`src/rtl/test_stream_source_event_counter_async.sv`:
```
// event_counter_async: wrap-around event counter with async active-low reset and sync clear
module event_counter_async #(
   parameter int W = 32
) (
   input  logic         clk,
   input  logic         resetn,
   input  logic         i_clr,
   input  logic         i_en,
   output logic [W-1:0] o_count
);
   logic [W-1:0] r_count;
   always_ff @(posedge clk or negedge resetn)
      if (!resetn) r_count <= '0;
      else if (i_clr) r_count <= '0;
      else if (i_en) r_count <= r_count + W'(1);
   assign o_count = r_count;
endmodule

```
`config.mk`:
```
export PLATFORM = asap7
export DESIGN_NAME = event_counter_async
export DESIGN_NICKNAME = d
export VERILOG_FILES = /design/src/rtl/test_stream_source_event_counter_async.sv
export SDC_FILE = /design/constraint.sdc
export NUM_CORES = 1
export LEC_CHECK = 0
export BUFFER_PORTS_ARGS = -buffer_cell BUFx2_ASAP7_75t_R
export CAP_MARGIN = 25
export CORE_MARGIN = 1
export CORE_UTILIZATION = 36
export CORNER = BC
export DETAILED_ROUTE_END_ITERATION = 8
export PLACE_DENSITY_LB_ADDON = 0.1
export SLEW_MARGIN = 5
export SYNTH_ARGS = -nofsm -noshare
export SYNTH_HDL_FRONTEND = slang
export SYNTH_SLANG_ARGS = --single-unit
```
`constraint.sdc`:
```
# times in ps, capacitances in fF
create_clock -name clk -period 210 [get_ports clk]
set_input_delay 10.5 -clock clk [delete_from_list [all_inputs] [get_ports clk]]
set_output_delay 10.5 -clock clk [all_outputs]
set_load 0.5 [all_outputs]
```
# Word-level counts from Yosys, hierarchy flattened

Cells that the tools add are included.

Add/sub/neg operators: 1
Mux-type cells: 2
Reduce and logical (&&, ||, !) cells: 1

Operators by type and width:

| kind                  | count |
|---|---|
| $mux 32               | 2 |
| $add 32x1->32 const B | 1 |
| $reduce_bool 2->1     | 1 |

Register bits: 32
Input port bits: 4
Output and inout bits: 32

# Depth between registers and ports, before layout

Gate-level depths: netlist (run 1).

Depth after elaboration: 3
Depth in mapped cells: 6
Gate-level depth less buffers: 5

# Worst setup path before layout (run 1)

No wires, ideal clock.

Path kind: register to register
From: register r_count[2] (netlist: o_count[2])
To: register r_count[20] (netlist: o_count[20])
Setup time: 14.6 ps
Arrival time: 194.4 ps
Required time: 195.4 ps
Path slack: 1.0 ps
Cell stages (with the launch flop): 7
Buffers on the path: 1
Clock period less this slack: 209.0 ps
Cell sequence: DFFASRHQNx1 > OR4x1 > BUFx3 > OR3x1 > OR5x1 > XNOR2x2 > AND2x2

Cells in the longest elaborated chain, start to end: 3

RTL lines:

| item                   | RTL line | RTL |
|---|---|---|
| from (decl)            | 11       | `logic [W-1:0] r_count;` |
| from (signal assigned) | 15       | `else if (i_en) r_count <= r_count + W'(1);` |
| $add 32x1->32          | 15       |  |
| $mux 32                | 15       |  |
| $mux 32                | 14       | `else if (i_clr) r_count <= '0;` |

No other way between the ends. The select of a mux whose other input is x is not followed.
A chain may end at the register's enable or synchronous reset.

# Final worst setup path (run 1)

From: register r_count[16] (netlist: o_count[16])
To: register r_count[23] (netlist: o_count[23])

The elaborated chain is that of the path after synthesis.

==> flow_summary.yaml, run 1 <==
place:
  dpl_cell_area_um2: 34.8
  numPortBuffers: 35
  post-place-ws_ps: -1.54
  dp_cells: 342
  dp_hpwl_um: 439
  place_congestion: 0.506
detailed_routing:
  drt-wirelength-per-cell_um: 1.64
  vias: 2071
  first_pass_iters: 4
  viasPerCell: 5.88
  wl_m3_um: 272
  wl_m4_um: 31
  routed_wl_um: 576
  wl_m2_um: 247
  route.detailed.drc: 0
  drt_iter0_drc: 17
  ant_nets: 0
cts:
  cts_tree: "built"
  cts_root_buf: "BUFx2"
  clkTransAtPathRegs_ps: 22
  cts.sinks: 32
  htree_levels: 2
  clockBufferDepth: 2
  clk_latency_ps: 37
  numCtsBuffers: 5
flow_run:
  max_cap_viol_count: 0
layout:
  multi_input_area_um2: 13.0
  num_antenna_cells: 0
  most-common-layout-cells: "BUFx2, INVx1, DFFASRHQNx1, TIEHIx1, BUFx3"
  finalNetCount: 294
  area_delta_synth_final_pct: 31.6
  largest_reg_flops: 32
  layout_commonest_cell: "BUFx2"
  final_core_util_pct: 49.5
  layout-drive-gt1-share_pct: 41.0
  fillers: 451
  ff_latch_area_um2: 12.1
  design_area_um2: 35.8
  final_cells: 352
global_route:
  grt_use_m2_pct: 15.4
  grt_use_total_pct: 6.53
  top_usage_layer: "M2"
  globalRoute.totalOverflow: 0
  use_m4_pct: 2.24
  grt_first_pass_wirelength_um: 931
  grt_max_degree: 33
  grt_use_m3_pct: 12.2
  grt_pass1_vias: 1947
setup_path:
  r2r_cells: 5
  worstSetupEndpointType: "flop"
  setup.worst_path.start: "o_count[16]"
  reg2reg_from: "o_count[16]"
  r2r_end: "o_count[23]"
  crit_type: "reg2reg"
  startpoint_type: "flop"
  rrSetupSlack_ps: 0.6
  arrival_ps: 234
  critical_path_required_ps: 235
  cp-endpoint: "o_count[23]"
  worstPathMaxFanout: 6
sta:
  rsz0062_at_grt: "true"
  max_freq_ghz: 4.78
  period_share_pct: 99.7
  setup_viol_count_final: 0
  period_needed_ps: 209
  worst_pin_slew_ps: 109
  skew_ps: 3.13
  slew_violations: 0
  setup_ws_ps: 0.597
  relSlewSlack_pct: 66.0
  hold_viol_final: 0
die:
  core_area_um2: 72.3
  fp-row-count: 31
  start_util_pct: 37.6
  die_area_um2: 114
  die_h_um: 10.7
  ios: 36
  fp.dieW_um: 10.7
yosys:
  ys_ff_latch: 32
  netlist_instances: 192
  synth_seq_area_share_pct: 44.6
  syn_area_per_cell_um2: 0.142
  yosys_warnings: 1
  synth_cell_types: 20
  syn_area_um2: 27.2
power_and_ir_drop:
  p_leak_nw: 20.7
  powerDensity_mw_per_mm2: 8550
  vdd_drop_max_mv: 2.95
outcome:
  status: "complete, no violations"
hold_path:
  hold_class: "in2async"
-- cells in the mapped netlist, drive strengths merged --
master	instances	share of area (%)
INV	34	5.5
DFFASRHQN	32	45
AND2	22	7.3
XNOR2	22	13
OR4	19	7.1
OR3	17	5.5
OR5	13	5.6
AND3	9	2.9
BUF	6	1.9
OAI21	6	2.6
OR2	5	1.6
NAND2	3	0.97
AO21	1	0.32
NOR2	1	0.32
OA211	1	0.43
TIEHI	1	0.16
-- power breakdown --
part | internal [W] | total, W | switching [W]
Combinational | 0.00000878 | 0.0000285 | 0.0000197
Sequential | 0.000126 | 0.000127 | 0.000000757
Clock | 0.0000747 | 0.000151 | 0.0000759
-- worst min path at each step --
stage	start	endpoint	slack (ps)
finish	resetn	o_count[8]	0.6
global route	resetn	o_count[8]	0.6
CTS	i_en	o_count[1]	0.08
detailed placement	resetn	o_count[8]	32
global placement	resetn	o_count[8]	32
floorplan	resetn	o_count[0]	-6
-- layer usage --
layer | vias up | part of all wire [%]
M1 | 801 | -
M2 | 1161 | 43
M3 | 84 | 47
M4 | 25 | 5.4
M5 | 0 | 4.2
M6 | 0 | 0
M7 | - | 0
-- what timing repair did --
item / 4_1_cts / 5_1_grt
setup buffers: 0 / 1
pin swaps: 1 / 3
setup endpoints to repair: 3 / 5
hold buffers: 1 / 1
resized for setup: 1 / 0
endpoints found under the hold margin: 32 / 1
-- through the flow --
step	power [W]	TNS (ps)	hold slack [ps]
after detailed placement	0.000159	-1.54	32.3
after floorplan	0.000148	0	-6.40
after global routing	0.000319	-11.2	0.619
after CTS	0.000309	-0.0493	0.0777
final	0.000306	0	0.582
after global placement	0.000159	0	31.7
-- area by class of cell --
type                    count  share of cell area, %
clock buffers               7                   2.00
inverters                  34                   4.15
multi-input cells         119                   36.4
flip-flops and latches     32                   33.9
well taps                  62                   5.05
tie cells                  32                   3.91
repair buffers             66                   14.6
-- critical path: stages, from the launching register on --
cell         delay, ps
DFFASRHQNx1         54
OR4x1               29
OR4x1               39
OR5x1               37
XNOR2x2             22
AND2x2              14
-- cells by family (layout without fill, tap and decap cells) --
group,Yosys count,in the layout,share of synthesized area [%]
buffers and inverters,40,107,7.40
AND/OR/NAND/NOR,89,89,31.3
other,1,32,0.161
AO/OA/AOI/OAI,8,8,3.32
flip-flops,32,32,44.6
XOR/XNOR,22,22,13.2
No activity file was read; power rests on OpenSTA's default activity.
==> run 2: changes to the inputs <==
Settings changed: CORE_UTILIZATION 36 to 51.
==> run 2 against run 1 <==
- the run now ends with negative setup slack unresolved
- power is 16% higher
- core utilization grew 22 points
- sequential share of layout area is 0.60 points lower
- worst hold slack improved by 7.7 ps
- critical endpoint is now o_count[31]
- largest cell class unchanged
- highest routed layer unchanged
==> flow_summary.yaml, run 2 (same netlist as run 1, synthesis figures left out) <==
outcome:
  status: "finished, violations left"
  failed_checks: "negative setup slack"
power_and_ir_drop:
  switching_share_pct: 28.5
  p_comb_share_pct: 8.3
  power_frac_clock_pct: 55.8
  p_int_w: 0.000253
  p_leak_nw: 22.0
  vdd_drop_max_mv: 4.06
  power_switching_w: 0.000101
  powerDensity_mw_per_mm2: 9710
  pwr-share-seq_pct: 35.9
sta:
  worst_pin_slew_ps: 126
  skew_ps: 2.83
  hold_viol_final: 0
  whs_ps: 8.29
  rsz0062_at_grt: "true"
  period_needed_ps: 211
  setup_tns_ps: -0.851
  setup_viol_count_final: 1
  period_share_pct: 100
  slew_violations: 0
  setup_ws_ps: -0.851
  relSlewSlack_pct: 60.5
  max_freq_ghz: 4.74
layout:
  largest_reg_flops: 32
  area_delta_synth_final_pct: 34.0
  num_antenna_cells: 0
  layout_commonest_cell: "BUFx2"
  finalNetCount: 301
  final_cells: 350
  most-common-layout-cells: "BUFx2, INVx1, BUFx3, DFFASRHQNx1, TIEHIx1"
  layout-drive-gt1-share_pct: 42.6
flow_run:
  max_cap_viol_count: 0
place:
  dp_hpwl_um: 420
  numPortBuffers: 35
  dp_cells: 333
  post-place-ws_ps: -1.82
  place_congestion: 0.531
die:
  die_area_um2: 86.5
  fp-row-count: 26
  start_util_pct: 53.5
  die_h_um: 9.30
  ios: 36
  fp.dieW_um: 9.30
  core_area_um2: 50.8
global_route:
  grt_first_pass_wirelength_um: 900
  grt_use_total_pct: 8.12
  globalRoute.totalOverflow: 0
  grt_max_degree: 33
  grt_pass1_vias: 2011
detailed_routing:
  vias: 2147
  routed_wl_um: 549
  ant_nets: 0
  drt_iter0_drc: 41
  first_pass_iters: 3
  route.detailed.drc: 0
  viasPerCell: 6.13
  drt-wirelength-per-cell_um: 1.57
cts:
  cts_root_buf: "BUFx2"
  clkTransAtPathRegs_ps: 22
  clk_latency_ps: 37
  cts_tree: "built"
  clockBufferDepth: 2
  numCtsBuffers: 5
  cts.sinks: 32
  htree_levels: 2
setup_path:
  startpoint_type: "flop"
  crit_type: "reg2reg"
  critical_path_required_ps: 237
  reg2reg_from: "o_count[2]"
  arrival_ps: 238
  worstPathMaxFanout: 6
  worstSetupEndpointType: "flop"
  setup.worst_path.start: "o_count[2]"
hold_path:
  hold_class: "in2reg"
  worstHoldStart: "i_clr"
## run 2: cell count changes in the layout (fill, tap and decap cells not counted), sizes merged
cell  previous run  this run
BUF             73        81
## run 2: worst paths after layout
kind                            depth (start not counted)  slack, ps           to
worst max register to register                          6       -0.9  o_count[31]
max in group asynchronous                               4        150  o_count[19]
worst min register to register                          3         54  o_count[31]
worst min-delay path                                    4          8   o_count[4]
min in group asynchronous                               3          8  o_count[16]
worst max-delay path                                    6       -0.9  o_count[31]
## run 2: what timing repair did
item	4_1_cts	5_1_grt
hold endpoints to repair	33	0
endpoints found under the setup margin	7	9
setup buffers	3	2
gates resized for setup	0	1
pin swaps	0	3
hold buffers	4	0
## run 2: area by class of cell
class,instances,area (µm²)
well taps,52,1.52
multi-input cells,119,13.0
fillers,293,14.4
inverters,34,1.49
tie cells,32,1.40
clock buffers,8,1.01
flip-flops and latches,32,12.1
repair buffers,73,5.88
## run 2: per-layer routing
layer / vias up / GRT usage [%] / wire length (µm)
M7: - / 0 / 0
M6: 0 / 0 / 0
M5: 0 / 2.30 / 13
M4: 23 / 3.09 / 64
M3: 161 / 15.4 / 265
M2: 1146 / 19.0 / 205
M1: 817 / - / -
## run 2: metrics by stage
step / power, W / utilization (%) / instance area, µm²
after floorplan: 0.000148 / - / 28.5
after global placement: 0.000158 / 68.3 / 34.7
after detailed placement: 0.000158 / 68.3 / 34.7
after CTS: 0.000356 / 71.4 / 36.2
after global routing: 0.000366 / 71.7 / 36.4
final: 0.000354 / 71.7 / 36.4
## run 2: power groups by stage
| stage | sequential [W] | clock (W) | combinational [W] |
|---|---|---|---|
| finish | 0.000127 | 0.000197 | 0.0000293 |
| global route | 0.000127 | 0.000207 | 0.0000313 |
| CTS | 0.000127 | 0.000200 | 0.0000291 |
| detailed placement | 0.000131 | 0 | 0.0000264 |
| global placement | 0.000131 | 0 | 0.0000264 |
| floorplan | 0.000132 | 0 | 0.0000159 |
## run 2: worst max-delay path: stages (launching register included)
cell and delay [ps]:
DFFASRHQNx1 46, OR4x1 38, BUFx6f 18, OR5x1 33
OR5x1 38, XNOR2x1 10, AND2x2 15
==> run 3: changes to the inputs <==
Settings changed: ABC_AREA set to 1, CORE_UTILIZATION 51 to 53.
==> run 3 against run 2 <==
- the run now ends clean
- final cell count is 19% higher
- via count is 17% higher
- power is 12% lower
- worst hold slack worse by 7.1 ps
- register-to-register slack better by 20 ps
- critical path depth stayed put
- core utilization is 8.2 points lower
- sequential cell count stayed put
- worst setup slack better by 20 ps
==> flow_summary.yaml, run 3 <==
cts:
  numCtsBuffers: 5
  cts.sinks: 32
  cts_root_buf: "BUFx2"
  cts_tree: "built"
  post_cts_resize_count: 0
  postCtsSetupRepairBufs: 0
  htree_levels: 2
  holdBufCountCts: 2
  clkTransAtPathRegs_ps: 22
  clk_latency_ps: 37
  clockBufferDepth: 2
yosys:
  syn_area_per_cell_um2: 0.127
  async_reset_ff_share_pct: 100
  yosys_warnings: 1
  yosysMostFrequentCell: "NOR2x1"
  synth_cell_types: 27
  synth_top_area_share_pct: 33.6
  ys_top_cells_by_count: "NOR2x1, INVx1, NAND2x1"
  yosys-top-cells-area: "DFFASRHQNx1, NOR2x1, NAND2x1, NOR3x1, OAI21x1"
  synth-main-ff-cell: "DFFASRHQNx1"
  netlist_instances: 284
  synth_seq_area_share_pct: 33.6
  syn_area_um2: 36.1
  ys_ff_latch: 32
  yosys.area.top_type: "DFFASRHQNx1"
die:
  start_util_pct: 54.4
  fp-row-count: 30
  core_area_um2: 66.5
  die_area_um2: 105
  ios: 36
  fp.dieW_um: 10.3
  die_h_um: 10.3
setup_path:
  crit_type: "reg2reg"
  crit_family: "simple AND/OR/NAND/NOR gates"
  arrival_ps: 215
  worstSetupEndpointType: "flop"
  slowest_stage: "DFFASRHQNx1"
  path_cells: "NOR2x1 -> NAND2x1 -> NOR2x1 -> NAND2x2 -> NOR3x1 -> NOR3x1"
  startpoint_type: "flop"
  worstPathMaxFanout: 6
  critical_path_required_ps: 234
  slowest_delay_ps: 59
  critPathBufInv: 0
detailed_routing:
  drt_iter0_drc: 13
  viasPerCell: 6.03
  drt-wirelength-per-cell_um: 1.63
  vias: 2514
  wl_m2_um: 270
  wl_m4_um: 54
  first_pass_iters: 2
  route.detailed.drc: 0
  wl_m3_um: 334
  routed_wl_um: 679
  ant_nets: 0
sta:
  max_freq_ghz: 5.23
  rsz0062_at_grt: "false"
  period_needed_ps: 191
  relSlewSlack_pct: 66.5
  setup_viol_count_final: 0
  period_share_pct: 91.0
  skew_ps: 3.14
  slew_violations: 0
  worst_pin_slew_ps: 107
  setup_tns_ps: 0
  hold_viol_final: 0
flow_run:
  max_cap_viol_count: 0
outcome:
  status: "complete, no violations"
layout:
  layout-drive-gt1-share_pct: 23.0
  finalNetCount: 361
  layout_commonest_cell: "NOR2x1"
  area_delta_synth_final_pct: 16.8
  num_antenna_cells: 0
  largest_reg_flops: 32
  most-common-layout-cells: "NOR2x1, INVx1, NAND2x1, BUFx2"
  final_core_util_pct: 63.5
power_and_ir_drop:
  vdd_drop_max_mv: 1.89
  total_power_w: 0.000311
  powerDensity_mw_per_mm2: 7370
  p_leak_nw: 18.9
global_route:
  grt_use_total_pct: 8.54
  globalRoute.totalOverflow: 0
  grt_pass1_vias: 2396
  grt_max_degree: 33
  grt_first_pass_wirelength_um: 1110
place:
  numPortBuffers: 35
  place_congestion: 0.543
  dp_hpwl_um: 526
hold_path:
  hold_class: "in2async"
==> run 3: cell count changes after synthesis, moves of 16 or more <==
cell | previous run | this run
OR4x1 | 19 | 2
NOR3x1 | 0 | 16
NOR2x1 | 1 | 54
XNOR2x2 | 17 | 0
NAND2x1 | 3 | 45
OR3x1 | 17 | 0
==> run 3: cells by family (layout without fill, tap and decap cells) <==
logic type	after synthesis	count (layout)	share of synthesized area [%]
buffers and inverters	52	94	7.79
flip-flops	32	32	33.6
other	1	32	0.121
AND/OR/NAND/NOR	162	162	47.1
AO/OA/AOI/OAI	37	37	11.4
==> run 3: cell type report <==
class,instances,area (µm²)
fillers,417,24.3
multi-input cells,199,21.2
clock buffers,7,0.671
well taps,60,1.75
inverters,47,2.14
tie cells,32,1.40
repair buffers,40,2.96
flip-flops and latches,32,12.1
==> run 3: final timing paths <==
check                                    to       start  cells after the start  slack [ps]
worst max-delay path            o_count[23]  o_count[4]                      6          19
worst min-delay path            o_count[24]      resetn                      2           1
worst max register to register  o_count[23]  o_count[4]                      6          19
worst min register to register   o_count[7]  o_count[7]                      1          49
max in group asynchronous        o_count[5]      resetn                      2         187
min in group clk                 o_count[0]        i_en                      3           8
==> run 3: worst register-to-register path, delay by kind of cell, from the launching register on <==
kind,cells,stage delay [ps]
simple gates,6,119
flops,1,59
==> run 3: power breakdown <==
part	switching (W)	total, W	internal (W)
clock network	0.0000775	0.000148	0.0000702
logic	0.0000260	0.0000344	0.00000842
registers	0.00000257	0.000129	0.000126
total	0.000106	0.000311	0.000205
==> run 3: layer usage <==
metal	track usage [%]	part of all wire, %	vias up
M5	2.20	2.8	0
M4	2.43	8.0	22
M3	17.5	49	126
M2	19.4	40	1374
M1	-	-	992
M7	0	0	-
M6	0	0	0
==> run 3: metrics by stage <==
step,instance area (µm²),worst slack [ps],instances,hold slack [ps]
global route,42.2,11.3,417,3.66
floorplan,37.5,36.0,315,-6.40
detailed placement,41.4,24.5,408,32.9
global placement,41.4,24.3,408,32.6
CTS,42.2,20.6,417,2.15
finish,42.2,18.9,417,1.22
